## src/rtl/apb_master_arb.sv

```systemverilog
// APB master with a two-requester round-robin front end.
// Runs one transfer at a time (SETUP, ACCESS, then back to IDLE) with an optional ACCESS-phase timeout.
module apb_master_arb #(
   parameter int unsigned TIMEOUT = 16,
   parameter int unsigned AW      = 32,
   parameter int unsigned DW      = 32
) (
   input  logic          PCLK,
   input  logic          PRESETn,
   input  logic          r0_valid,
   input  logic          r0_write,
   input  logic [AW-1:0] r0_addr,
   input  logic [DW-1:0] r0_wdata,
   input  logic          r1_valid,
   input  logic          r1_write,
   input  logic [AW-1:0] r1_addr,
   input  logic [DW-1:0] r1_wdata,
   output logic          r0_done,
   output logic          r1_done,
   output logic [DW-1:0] rsp_rdata,
   output logic          rsp_err,
   output logic          PSEL,
   output logic          PENABLE,
   output logic          PWRITE,
   output logic [AW-1:0] PADDR,
   output logic [DW-1:0] PWDATA,
   input  logic          PREADY,
   input  logic [DW-1:0] PRDATA,
   input  logic          PSLVERR,
   output logic          busy,
   output logic          grant_id
);

   localparam int unsigned CW = (TIMEOUT > 0) ? $clog2(TIMEOUT + 1) : 1;

   typedef enum logic [1:0] {IDLE, SETUP, ACCESS} state_t;

   state_t          state, state_n;
   logic [CW-1:0]   wait_cnt, wait_cnt_n;
   logic            last_grant, last_grant_n;
   logic            grant_id_n, busy_n;
   logic            psel_n, penable_n, pwrite_n;
   logic [AW-1:0]   paddr_n;
   logic [DW-1:0]   pwdata_n, rsp_rdata_n;
   logic            rsp_err_n, r0_done_n, r1_done_n;
   logic            elig0, elig1, sel;

   // State and registered outputs
   always_ff @(posedge PCLK or negedge PRESETn) begin
      if (!PRESETn) begin
         state      <= IDLE;
         wait_cnt   <= '0;
         last_grant <= 1'b1;
         grant_id   <= 1'b0;
         busy       <= 1'b0;
         PSEL       <= 1'b0;
         PENABLE    <= 1'b0;
         PWRITE     <= 1'b0;
         PADDR      <= '0;
         PWDATA     <= '0;
         rsp_rdata  <= '0;
         rsp_err    <= 1'b0;
         r0_done    <= 1'b0;
         r1_done    <= 1'b0;
      end else begin
         state      <= state_n;
         wait_cnt   <= wait_cnt_n;
         last_grant <= last_grant_n;
         grant_id   <= grant_id_n;
         busy       <= busy_n;
         PSEL       <= psel_n;
         PENABLE    <= penable_n;
         PWRITE     <= pwrite_n;
         PADDR      <= paddr_n;
         PWDATA     <= pwdata_n;
         rsp_rdata  <= rsp_rdata_n;
         rsp_err    <= rsp_err_n;
         r0_done    <= r0_done_n;
         r1_done    <= r1_done_n;
      end
   end

   // Arbitration: a requester being acknowledged this cycle sits out; ties go to the one not served last
   always_comb begin
      elig0 = r0_valid & ~r0_done;
      elig1 = r1_valid & ~r1_done;
      sel   = (elig0 & elig1) ? ~last_grant : elig1;
   end

   // Next-state and next-output logic
   always_comb begin
      state_n      = state;
      wait_cnt_n   = wait_cnt;
      last_grant_n = last_grant;
      grant_id_n   = grant_id;
      psel_n       = PSEL;
      penable_n    = PENABLE;
      pwrite_n     = PWRITE;
      paddr_n      = PADDR;
      pwdata_n     = PWDATA;
      rsp_rdata_n  = rsp_rdata;
      rsp_err_n    = rsp_err;
      r0_done_n    = 1'b0;
      r1_done_n    = 1'b0;

      unique case (state)
         IDLE: begin
            if (elig0 | elig1) begin
               state_n      = SETUP;
               wait_cnt_n   = '0;
               last_grant_n = sel;
               grant_id_n   = sel;
               psel_n       = 1'b1;
               penable_n    = 1'b0;
               pwrite_n     = sel ? r1_write : r0_write;
               paddr_n      = sel ? r1_addr  : r0_addr;
               pwdata_n     = sel ? r1_wdata : r0_wdata;
            end
         end
         SETUP: begin
            state_n   = ACCESS;
            penable_n = 1'b1;
         end
         ACCESS: begin
            // Abort only once the counter already holds TIMEOUT and the completer is still not ready
            if (PREADY || ((TIMEOUT != 0) && (wait_cnt == CW'(TIMEOUT)))) begin
               state_n     = IDLE;
               psel_n      = 1'b0;
               penable_n   = 1'b0;
               pwrite_n    = 1'b0;
               paddr_n     = '0;
               pwdata_n    = '0;
               r0_done_n   = ~grant_id;
               r1_done_n   = grant_id;
               rsp_err_n   = PREADY ? PSLVERR : 1'b1;
               rsp_rdata_n = (PREADY && !PWRITE) ? PRDATA : '0;
            end else if (wait_cnt != {CW{1'b1}}) begin
               wait_cnt_n = wait_cnt + CW'(1);
            end
         end
         default: state_n = IDLE;
      endcase

      busy_n = (state_n != IDLE);
   end

endmodule

```

## config.mk

```make
export PLATFORM = ihp-sg13g2
export DESIGN_NAME = apb_master_arb
export DESIGN_NICKNAME = d
export VERILOG_FILES = /design/src/rtl/apb_master_arb.sv
export SDC_FILE = /design/constraint.sdc
export NUM_CORES = 1
export LEC_CHECK = 0
export BUFFER_PORTS_ARGS = -buffer_cell sg13g2_buf_1
export CORE_UTILIZATION = 44
export DETAILED_ROUTE_END_ITERATION = 8
export PLACE_DENSITY = 0.78
export SETUP_SLACK_MARGIN = 0.4
export SLEW_MARGIN = 20
export SYNTH_ARGS = -nofsm -noshare
export SYNTH_HDL_FRONTEND = slang
export SYNTH_SLANG_ARGS = --single-unit
```

## constraint.sdc

```tcl
create_clock -name PCLK -period 0.96 [get_ports PCLK]
set_input_delay 0.144 -clock PCLK [delete_from_list [all_inputs] [get_ports PCLK]]
set_output_delay 0.144 -clock PCLK [all_outputs]
set_load 0.05 [all_outputs]
```

# After elaboration in Yosys (flattened, before gate mapping)
# Cells that the tools add are included.
# totals
regBits,112
latch_bits,0
ramBits,0
mem_bits_ro,0
inputBits,168
out_inout_bits,104
elab_cells,72
n_memories,0
# op_classes
add_sub_neg,1
n_mul,0
div_mod_pow,0
magnitude_cmp,0
eq_ne,8
shifts,0
mux,29
n_bitwise,8
n_reduce_logical,12
# ops
cell,count
$mux 32,6
$pmux 32 s2,2
$mux 5,3
$mux 1,11
$pmux 5 s2,1
$ne 2x2->1 const B,4
$pmux 2 s3,1
$reduce_and 3->1,2
$add 5x1->5 const B,1
$eq 5x5->1 const B,1
$ne 5x5->1 const B,1
$mux 2,2
$not 1->1,4
$pmux 1 s2,2
$reduce_and 2->1,2
$reduce_and 4->1,1
$reduce_bool 2->1,2
$and 1x1->1,3
$pmux 1 s3,1
$reduce_bool 3->1,1
$eq 2x1->1 const B,1
$eq 2x2->1 const B,1
$logic_not 2->1,1
$logic_and 1x1->1,1
3 further kinds,3

# Logic depth before layout (Yosys ltp)
# Gate-level depths: netlist (run 1).
# logic_depth
ltp_word,7
ltp_mapped,10
depth_no_buf,7

# Worst setup path after synthesis (run 1)
# OpenSTA, ideal clock, no wires.
# synth_path
path_type,flip-flop to flip-flop
start,reg r1_done
end,reg PWRITE
setup_ns,0.128
arrival_ns,1.145
required_ns,0.832
slack_ns,-0.313
stages_incl_launch_ff,11
n_path_buf,3
synth_period_minus_slack_ns,1.273
cell_sequence,dfrbpq_1 nand2b_2 a21o_2 or2_1 buf_4 inv_8 a21oi_2 buf_8 buf_16 nand2_2 o21ai_1
# synth_between
elab_chain_len,7
elab_cells_between_ends,10
classes_between,eq/ne (1); mux (4); bitwise (4); reduce/logical (1)
# synth_lines
element,line,rtl
start: declaration,19,"output logic r1_done,"
start signal: assignment,79,r1_done <= r1_done_n;
$not 1->1 *,86,elig1 = r1_valid & ~r1_done;
$and 1x1->1 *,86,
$and 1x1->1,87,sel = (elig0 & elig1) ? ~last_grant : elig1;
$mux 1,87,
$mux 1,115,pwrite_n = sel ? r1_write : r0_write;
$mux 1,108,if (elig0 | elig1) begin
$pmux 1 s2,106,unique case (state)
end signal: assignment,73,PWRITE <= pwrite_n;
end: declaration,24,"output logic PWRITE,"
# Every way passes the cells marked *; elsewhere a longest branch is shown, timed or not. The select of a mux whose other input is x is not followed.
# A chain may end at the register's enable or synchronous reset.

# Final worst setup path (run 1)
# layout_path
start,reg r0_done
end,reg PADDR[8]
# layout_between
elab_chain_len,7
elab_cells_between_ends,10
classes_between,eq/ne (1); mux (4); bitwise (4); reduce/logical (1)
# layout_lines
element,line,rtl
start: declaration,18,"output logic r0_done,"
start signal: assignment,78,r0_done <= r0_done_n;
$not 1->1 *,85,elig0 = r0_valid & ~r0_done;
$and 1x1->1 *,85,
$and 1x1->1,87,
$mux 1,87,
$mux 32,116,paddr_n = sel ? r1_addr : r0_addr;
$mux 32,108,
$pmux 32 s2,106,
end signal: assignment,74,PADDR <= paddr_n;
end: declaration,25,"output logic [AW-1:0] PADDR,"
# Marked as above.

==> metrics, run 1 <==
status finished with violations; failing checks max-fanout violations, negative setup slack; max-cap viol count 0; Sink Count 112; max-fanout violation count 1; initial core utilization 45.1%; global-route wire length before repair 51.2 mm; RePlAce Congestion 0.631; Area Overhead vs Synth 87.3%; leakage power 504 nW; Routed Metal4 length 4.38 mm; Worst setup EP type register; Non-Filler Instances 1134; via/cell ratio 6.18; Post-Syn Nets 737; Tmin final 1320 ps; register-to-register setup slack -360 ps; Top Metal Used Metal5; num rows 39; Hold WC Path Type in -> reg; Avg WL per Cell 36.5 um; DIE AREA 0.0345 mm2; pins over their slew limit 0; PortBufs 271; wl on Metal2 21.2 mm; global route overflow 0; TritonCTS clock tree done; worst reg2reg path depth 10; DRT iter0 DRCs 667; final setup vio count 111; critical path arrival 1470 ps; nets 1289; Critical Path End PADDR[8]$_DFFE_PN0P_; Root Buffer Master buf_8; post-synthesis cell type count 30; pwr dens 1570 mW/mm2; Slew headroom 92.7%; CTS buffer count 17; RSZ-0062 raised after global routing yes; Tap Count 0; register bit total from synthesis 112; final setup margin -356 ps; Tot GR Track Use 13.5%; measured slew at the worst slew-check pin 182 ps; core footprint 0.0221 mm2; Setup Skew 7.87 ps; initial antenna violation count 0; Max Root-Sink Buffers 2; DRT Wirelength 41.4 mm; Antenna Nets Post-Route 0; syn_area_per_cell 17.6 um2; H-tree levels 4; Die W 186 um; Layout fillers 586; CP max FO 7; sequential cell area fraction in the yosys report 54.9%; Clock transition at path regs 30 ps; Syn. warnings 1; dpl cells 927; share of post-route cells with drive strength above 1 37.8%; # IOs 272; Crit Path Class reg -> reg; Pre-antenna DRT Iters 5; worst vdd ir 0.0303 V; period utilization 137%; # diodes 0; via count 7007; RR Startpoint r0_done$_DFF_PN0_; # DRC 0; cells after synthesis 569; fmax 760 MHz; largest net degree at the start of global routing 17; hold depth 3; critical path launch point type register; Die Span Y 186 um; Worst setup startpoint r0_done$_DFF_PN0_; Hold Violations, Final 0; reg-to-reg endpoint PADDR[8]$_DFFE_PN0P_; vias in the first global route 6308; WHS 46.9 ps; Metal3 WL 15.7 mm; estimated wirelength of the detail-placed design 20.6 mm; Req. time, crit path 1110 ps; worst skew pair latency 300 ps; Mapped Area 0.00999 mm2
cells in the mapped netlist:
cell	count	area share, %
dfrbpq_1	112	55
o21ai_1	105	9.5
a21oi_1	71	6.4
and2_1	66	6.0
nand2_2	50	5.4
nand3_1	35	3.2
inv_1	33	1.8
nand2_1	18	1.3
buf_1	17	1.2
buf_8	12	2.8
nor2_1	8	0.58
buf_2	6	0.54
buf_16	5	2.3
nand2b_1	4	0.36
nor2b_1	4	0.36
buf_4	3	0.44
nand3b_1	3	0.38
a21o_1	2	0.25
a21oi_2	2	0.29
nand2b_2	2	0.29
nor2_2	2	0.22
a21o_2	1	0.15
inv_8	1	0.18
mux2_1	1	0.18
nand4_1	1	0.11
nor2b_2	1	0.13
nor3_1	1	0.091
nor4_2	1	0.22
or2_1	1	0.091
or4_1	1	0.15
cells in the final DEF (no fill, tap or decap):
cell type      netlist  routed
buf_1               17     346
buf_8               12     165
o21ai_1            105     105
dfrbpq_2             0     101
and2_1              66      65
a21oi_1             71      62
nand2_2             50      58
buf_16               5      47
nand3_1             35      35
inv_1               33      33
buf_2                6      24
dlygate4sd3_1        0      18
dfrbpq_1           112      11
a21oi_2              2      11
nand2_1             18      10
buf_4                3       8
nor2_2               2       5
nor2_1               8       5
nor2b_1              4       4
nand2b_2             2       3
nand2b_1             4       3
nand3b_1             3       3
a21o_1               2       2
a21o_2               1       1
or2_2                0       1
inv_8                1       1
nor4_2               1       1
nor3_2               0       1
nor2b_2              1       1
or4_1                1       1
nand4_1              1       1
mux2_1               1       1
and2_2               0       1
layer usage:
layer | global-route usage (%) | up-vias
Metal4 | 1.24 | 12
Metal2 | 36.5 | 3355
Metal1 | - | 3108
Metal3 | 18.5 | 532
Metal5 | 0 | -
what timing repair did:
item / in CTS / in global routing
gates resized for setup: 515 / 51
hold endpoints to repair: 17 / 1
hold buffers: 17 / 1
setup buffers: 96 / 61
endpoints found under the setup margin: 216 / 219
cloned: 0 / 0
pin swaps: 72 / 22
critical path, cell delays in order (launching register included):
cell      delay, ps
dfrbpq_2        190
nand2b_2         90
buf_2            70
a21o_2          100
or2_2           130
inv_8            40
a21oi_2          90
buf_2           120
buf_4           120
nand2_1         120
o21ai_1          90
stage by stage:
| stage | setup TNS, ps | worst slack (ps) | power [mW] | util (%) | instance area [um2] |
|---|---|---|---|---|---|
| final | -29670 | -356 | 29.5 | 84.5 | 18700 |
| after global routing | -34560 | -417 | 30.3 | 84.5 | 18700 |
| after CTS | -20500 | -262 | 27.4 | 80.1 | 17700 |
| after detailed placement | -20680 | -328 | 17.8 | 58.5 | 12900 |
| after global placement | -18320 | -210 | 17.6 | 58.4 | 12900 |
| after floorplan | -15970 | -220 | 15.4 | - | 10100 |
layout make-up:
class | instances | area [um2] | area share [%]
multi-input cells | 380 | 3680 | 19.7
flip-flops and latches | 112 | 5670 | 30.3
inverters | 34 | 198 | 1.06
repair buffers | 576 | 8300 | 44.4
clock buffers | 32 | 858 | 4.59
power by group:
group	internal, mW	total [mW]	switching (mW)
combinational	7.91	15.1	7.22
clock	2.67	4.20	1.53
sequential	9.09	10.1	1.03
worst min-delay path by stage:
stage                      startpoint                         to  slack (ps)
4_1_cts                    PRDATA[21]  rsp_rdata[21]$_DFFE_PN0P_           2
3_3_place_gp   PWDATA[31]$_DFFE_PN0P_     PWDATA[31]$_DFFE_PN0P_         270
6_report                 r1_wdata[17]     PWDATA[17]$_DFFE_PN0P_          50
2_1_floorplan                 PRESETn       PADDR[0]$_DFFE_PN0P_         240
3_5_place_dp    PADDR[15]$_DFFE_PN0P_      PADDR[15]$_DFFE_PN0P_         270
5_1_grt                    PRDATA[16]  rsp_rdata[16]$_DFFE_PN0P_          30
logic make-up (layout without fill, tap and decap cells):
kind of cell / Yosys count / count (layout) / share of synthesized area, %
simple gates: 198 / 198 / 18.9
buf+inv: 77 / 642 / 9.30
mux: 1 / 1 / 0.182
compound gates: 181 / 181 / 16.7
flops: 112 / 112 / 54.9
state kept, by name, summed over array words and instances, names as in the netlist, 2 cells and up:
name and cells:
PADDR 32, state 2, rsp_rdata 32, wait_cnt 5
PWDATA 32
(Power assumes the default switching activity.)
==> run 2: changes to the inputs <==
--- a/config.mk
+++ b/config.mk
@@ -6,9 +6,12 @@
 export NUM_CORES = 1
 export LEC_CHECK = 0
 export BUFFER_PORTS_ARGS = -buffer_cell sg13g2_buf_1
-export CORE_UTILIZATION = 44
+export CELL_PAD_IN_SITES_DETAIL_PLACEMENT = 2
+export CELL_PAD_IN_SITES_GLOBAL_PLACEMENT = 2
+export CORE_ASPECT_RATIO = 2
+export CORE_UTILIZATION = 27
 export DETAILED_ROUTE_END_ITERATION = 8
-export PLACE_DENSITY = 0.78
+export PLACE_DENSITY_LB_ADDON = 0.1
 export SETUP_SLACK_MARGIN = 0.4
 export SLEW_MARGIN = 20
 export SYNTH_ARGS = -nofsm -noshare
==> run 2 against run 1 <==
  * The run still ends with max-fanout violations, negative setup slack unresolved
  * Sequential share of layout area is 0.13 points higher
  * Total power is 3.5% lower
  * Sequential power hardly changed
  * Critical path depth is 1 lower
  * Setup slack better by 91 ps
  * Final area is 0.25% lower
==> metrics, run 2 (synthesis results as in run 1) <==
Setup Skew 7.86 ps (-0.00793 ps); final setup vio count 110 (-0.90%); H-tree levels 4 (unchanged); Antenna Nets Post-Route 0 (unchanged); worst slack, placed -262 ps (+65.6 ps); nets 1301 (+0.93%); final setup margin -265 ps (+91.0 ps); Crit-path slowest cell dfrbpq_2; Sink Count 112 (unchanged); TritonCTS clock tree done; PortBufs 271 (unchanged); Slew headroom 92.9% (+0.15 points); pwr dens 1520 mW/mm2 (-3.3%); Req. time, crit path 1140 ps (+30 ps); via count 5988 (-15%); pins over their slew limit 0 (unchanged); num rows 71 (+82%); Die Span Y 307 um (+65%); worst skew pair latency 310 ps (about the same); share of post-route cells with drive strength above 1 39.5% (+1.6 points); Pre-antenna DRT Iters 4 (-1); Area Overhead vs Synth 86.8%; estimated wirelength of the detail-placed design 26.7 mm (+30%); Non-Filler Instances 1145 (+0.97%); cell-internal power 19.3 mW (-2.1%); fmax 816 MHz (+7.4%); Finished Cell Area 0.0187 mm2 (-0.25%); Max Root-Sink Buffers 2 (unchanged); Tot GR Track Use 9.42% (-4.1 points); # diodes 0 (unchanged); Crit Path Class reg -> reg; DRT Wirelength 37.9 mm (-8.5%); Clock transition at path regs 30 ps (about the same); status finished with violations; initial core utilization 27.5% (-18 points); WHS 26.6 ps (-20.3 ps); CTS buffer count 17 (unchanged); worst vdd ir 0.0286 V (-5.8%); initial antenna violation count 0 (unchanged); Setup Total Neg Slack -20790 ps (+8880 ps); Hold WC Path Type in -> reg; core footprint 0.0363 mm2 (+64%); vias in the first global route 6677 (+5.8%); DIE AREA 0.0525 mm2 (+52%); Worst Path Buf+Inv 4 (unchanged); Avg WL per Cell 33.1 um (-9.4%); most frequent cells in the layout buf_1, buf_8, dfrbpq_2; crit-path max cell delay 190 ps (about the same); critical path launch point type register; global route overflow 0 (unchanged); leakage power 1300 nW (+160%); measured slew at the worst slew-check pin 178 ps (-3.64 ps); clock group share of total power 14.5% (+0.2 points); Flop pwr share 35.4% (+1.1 points); P_sw 9.16 mW (-6.3%); critical path arrival 1400 ps (-70 ps); Tmin final 1230 ps (-91.0 ps); commonest non-fill, non-tap cell in the layout buf_1; CP max FO 7 (unchanged); Die W 171 um (-7.9%); failing checks max-fanout violations, negative setup slack; period utilization 128% (-9.5 points); Tap Count 0 (unchanged); DRT iter0 DRCs 253 (-62%); Regs by FF count PADDR: 32 flops, PWDATA: 32 flops, rsp_rdata: 32 flops; dpl cells 937 (+1.1%); Hold Violations, Final 0 (unchanged); Top delay family on crit path buffers and inverters; Area after DPL 0.0132 mm2 (+1.9%); combinational share of power 50.2% (-1.2 points); global-route wire length before repair 53.8 mm (+5.1%); worst path cell trace nor4_2, buf_1, a21oi_2, nor2_2, buf_8, buf_8, buf_16, nand3_1, o21ai_1; Root Buffer Master buf_8; max-cap viol count 0 (unchanged); # DRC 0 (unchanged); # IOs 272 (unchanged); via/cell ratio 5.23 (-15%); RSZ-0062 raised after global routing yes; max-fanout violation count 1 (unchanged); RePlAce Congestion 0.594 (-6.0%); largest net degree at the start of global routing 17 (unchanged); Sw Ratio 32.2% (-0.97 points); most used cell, CP buf_8; Worst setup EP type register
## run 2: changes by cell type in the layout (fill, tap and decap cells not counted), sizes merged
cell | before | now
buf | 590 | 599
dlygate4sd3 | 18 | 20
## run 2: path summary, 6_finish.rpt
kind	from	to	slack (ps)	depth (start not counted)
max	wait_cnt[3]$_DFFE_PN0P_	rsp_rdata[18]$_DFFE_PN0P_	-270	9
min	PRDATA[7]	rsp_rdata[7]$_DFFE_PN0P_	30	3
max reg2reg	wait_cnt[3]$_DFFE_PN0P_	rsp_rdata[18]$_DFFE_PN0P_	-270	9
min reg2reg	PADDR[1]$_DFFE_PN0P_	PADDR[1]$_DFFE_PN0P_	300	2
max in group asynchronous	PRESETn	PWDATA[26]$_DFFE_PN0P_	450	4
min in group asynchronous	PRESETn	PADDR[29]$_DFFE_PN0P_	210	2
## run 2: area by class of cell
| cell class | count | area (um2) |
|---|---|---|
| fill | 2218 | 17700 |
| timing repair buffer | 588 | 8130 |
| sequential | 112 | 5680 |
| multi-input combinational | 380 | 3800 |
| clock buffer | 31 | 851 |
| inverter | 34 | 198 |
## run 2: metal layers
metal	up-vias	wire length (um)	part of all wire, %	GRT usage (%)
Metal4	0	360	0.95	0.160
Metal2	2821	21800	58	24.6
Metal1	3133	-	-	-
Metal5	-	0	0	0
Metal3	34	15700	41	13.9
## run 2: power groups by stage
stage | Sequential (mW) | Combinational (mW) | Clock (mW)
after detailed placement | 9.55 | 8.87 | 0
after global routing | 10.2 | 15.1 | 4.38
final | 10.1 | 14.3 | 4.11
after floorplan | 12.0 | 3.35 | 0
after CTS | 10.0 | 13.0 | 4.17
after global placement | 9.51 | 8.59 | 0
## run 2: timing repair
item                       CTS  global route
hold buffers                16             4
hold endpoints to repair    16             4
setup buffers              100            57
setup endpoints to repair  255           216
gates resized for setup    484            70
pin swaps                   67            53
## run 2: tightest hold or removal path, stage by stage
cell,delay [ps]
buf_1,60
nand3_1,50
o21ai_1,40
## run 2: per-stage QoR
stage          utilization, %  total power, mW
5_1_grt                  51.4             29.7
6_report                 51.4             28.4
2_1_floorplan               -             15.4
3_5_place_dp             36.3             18.4
3_3_place_gp             36.3             18.1
4_1_cts                  48.4             27.2
==> run 3: changes to the inputs <==
--- a/config.mk
+++ b/config.mk
@@ -5,6 +5,7 @@
 export SDC_FILE = /design/constraint.sdc
 export NUM_CORES = 1
 export LEC_CHECK = 0
+export ABC_AREA = 1
 export BUFFER_PORTS_ARGS = -buffer_cell sg13g2_buf_1
 export CELL_PAD_IN_SITES_DETAIL_PLACEMENT = 2
 export CELL_PAD_IN_SITES_GLOBAL_PLACEMENT = 2
==> run 3 against run 2 <==
  * The run still ends with max-fanout violations, negative setup slack unresolved
  * Critical path type unchanged
  * Largest power group unchanged
  * First-iteration DRC count fell by 7.9%
  * Sequential power rose by 4%
  * Cell count fell by 2.4%
  * Register-to-register slack improved by 98 ps
  * Synthesized cell count rose by 2.3%
  * Critical endpoint is now PADDR[23]$_DFFE_PN0P_
  * Total power rose by 5.9%
  * Count of clock-buffer cells in the layout rose by 1
  * Die area fell by 0.12%
  * Wire length fell by 1.0%
  * Via count rose by 1.0%
==> metrics, run 3 <==
status finished with violations; failing checks max-fanout violations, negative setup slack; global-route wire length before repair 53.7 mm (-0.23%); vias in the first global route 6806 (+1.9%); final setup margin -168 ps (+97.5 ps); via count 6048 (+1.0%); largest net degree at the start of global routing 17 (unchanged); Mapped Area 0.00997 mm2 (-0.15%); hold path startpoint PRDATA[4]; RePlAce Congestion 0.581 (-2.1%); critical path arrival 1280 ps (-120 ps); Setup Skew 3.60 ps (-4.26 ps); Die Span Y 307 um (about the same); fmax 887 MHz (+8.6%); most frequent cells in the layout buf_1, buf_8, dfrbpq_2; H-tree levels 4 (unchanged); reg-to-reg endpoint PADDR[23]$_DFFE_PN0P_; DRT Wirelength 37.5 mm (-1.0%); measured slew at the worst slew-check pin 173 ps (-5.56 ps); Hold WC Path Type in -> reg; Tot GR Track Use 9.35% (-0.074 points); top-area cell type share of the netlist area 55.0% (+0.080 points); post-synthesis compound-gate area fraction 15.5% (-1.2 points); Root Buffer Master buf_8; Crit Path Class reg -> reg; Post-Syn Nets 750 (+1.8%); Post-synth top cells dfrbpq_1, o21ai_1, nand2_1, nand3_1; critical path launch point type register; num rows 71 (unchanged); CTS buffer count 17 (unchanged); Slew headroom 93.1% (+0.22 points); global route overflow 0 (unchanged); WHS 39.1 ps (+12.5 ps); CP max FO 8 (+1); Syn. warnings 1 (unchanged); most common cell in the netlist dfrbpq_1; final setup vio count 111 (+0.91%); pwr dens 1560 mW/mm2 (+2.7%); largest area contributor in the netlist dfrbpq_1; Req. time, crit path 1110 ps (-30 ps); share of post-route cells with drive strength above 1 44.7% (+5.2 points); mux share of post-synthesis cell area 0% (-0.18 points); Worst setup EP type register; register-to-register setup slack -170 ps (+100 ps); Area Overhead vs Synth 92.9%; commonest non-fill, non-tap cell in the layout buf_1; Regs by FF count PADDR: 32 flops, PWDATA: 32 flops, rsp_rdata: 32 flops; # diodes 0 (unchanged); via/cell ratio 5.41 (+3.5%); leakage power 1280 nW (-1.6%); worst slack, placed -218 ps (+44.3 ps); Hold Violations, Final 0 (unchanged); # DRC 0 (unchanged); DIE AREA 0.0524 mm2 (-0.12%); XOR/XNOR Fraction of Synth Area 0% (unchanged); Pwr Total 30.1 mW (+5.9%); Tap Count 0 (unchanged); RR Startpoint r1_done$_DFF_PN0_; Antenna Nets Post-Route 0 (unchanged); post-synthesis simple-gate area fraction 20.5% (+1.6 points); # IOs 272 (unchanged); PortBufs 271 (unchanged); Max Root-Sink Buffers 2 (unchanged); hold depth 3 (unchanged); max-cap viol count 0 (unchanged); max-fanout violation count 1 (unchanged); worst vdd ir 0.0249 V (-13%); sequential cell area fraction in the yosys report 55.0% (+0.080 points); worst skew pair latency 300 ps (about the same); Die W 171 um (about the same); Clock transition at path regs 30 ps (about the same); register bit total from synthesis 112 (unchanged); top cells by area, synth dfrbpq_1, o21ai_1, nand3_1; estimated wirelength of the detail-placed design 26.6 mm (-0.38%); post-synthesis cell type count 21 (-30%); pins over their slew limit 0 (unchanged); Pre-antenna DRT Iters 5 (+1); worst reg2reg path depth 10 (+1); TritonCTS clock tree done; period utilization 117% (-10 points); Sink Count 112 (unchanged); RSZ-0062 raised after global routing yes; cells after synthesis 582 (+2.3%); initial core utilization 27.5% (-0.040 points); Avg WL per Cell 33.5 um (+1.5%); Most used DFF post-synth dfrbpq_1; nets 1272 (-2.2%); Tmin final 1130 ps (-97.5 ps); DRT iter0 DRCs 233 (-7.9%); initial antenna violation count 0 (unchanged); core footprint 0.0363 mm2 (unchanged); syn_area_per_cell 17.1 um2 (-2.4%); hold endpoint rsp_rdata[4]$_DFFE_PN0P_; largest family of logic cells by synthesized area simple AND/OR/NAND/NOR gates
==> run 3: cell count changes after synthesis, moves of 13 or more <==
| cell | before | now |
|---|---|---|
| buf_2 | 6 | 19 |
| nand3_1 | 35 | 74 |
| nand2_1 | 18 | 80 |
| inv_1 | 33 | 10 |
| and2_1 | 66 | 0 |
| nor2b_1 | 4 | 66 |
| nand2_2 | 50 | 2 |
| buf_1 | 17 | 3 |
==> run 3: worst max-delay path, stage by stage (launching register included) <==
cell and delay, ps:
dfrbpq_2 190, inv_2 30, nand2_2 50, nand2b_2 130, buf_8 110, buf_16 80
buf_16 80, buf_2 80, nor2b_2 60, a21oi_2 40, o21ai_1 130
==> run 3: repair_timing <==
| action | in CTS | in global routing |
|---|---|---|
| pin swaps | 44 | 51 |
| setup endpoints to repair | 232 | 216 |
| endpoints found under the hold margin | 4 | 0 |
| gates resized for setup | 558 | 94 |
| hold buffers | 4 | 0 |
| setup buffers | 94 | 35 |
==> run 3: cell families after synthesis <==
logic type,Yosys count
flops,112
simple gates,240
compound gates,170
buf+inv,60
==> run 3: cell type report <==
| cell class | count | area, um2 |
|---|---|---|
| Clock buffer | 32 | 858 |
| Fill cell | 2157 | 17100 |
| Inverter | 11 | 76.2 |
| Multi-Input combinational cell | 410 | 4130 |
| Sequential cell | 112 | 5680 |
| Timing Repair Buffer | 552 | 8500 |
==> run 3: worst max-delay path by stage <==
stage / startpoint / end / depth (start not counted)
floorplan: r1_done$_DFF_PN0_ / PWDATA[23]$_DFFE_PN0P_ / 9
global placement: r0_valid / wait_cnt[0]$_DFFE_PN0P_ / 10
detailed placement: r1_valid / PADDR[28]$_DFFE_PN0P_ / 10
CTS: r1_done$_DFF_PN0_ / PWDATA[14]$_DFFE_PN0P_ / 10
global route: r1_done$_DFF_PN0_ / wait_cnt[3]$_DFFE_PN0P_ / 10
finish: r1_done$_DFF_PN0_ / PADDR[23]$_DFFE_PN0P_ / 10
==> run 3: per-layer routing <==
layer	GRT usage, %	wire (um)	vias to the layer above
Metal5	0	15	-
Metal4	0	282	2
Metal3	13.4	14800	45
Metal2	25.2	22300	2868
Metal1	-	-	3133
==> run 3: where the power goes <==
| part | internal, mW | switching (mW) |
|---|---|---|
| Combinational | 8.18 | 7.26 |
| Clock | 2.67 | 1.46 |
| Sequential | 9.45 | 1.07 |
| Total | 20.3 | 9.79 |
==> run 3: through the flow <==
stage          util, %  std cells  TNS (ps)  area, um2
2_1_floorplan        -        582         0      10400
3_3_place_gp      36.5        951     -5330      13300
3_5_place_dp      36.6        952     -7560      13300
4_1_cts           49.8       1082     -8720      18100
5_1_grt           53.0       1117    -18320      19200
6_report          53.0       1117     -8750      19200
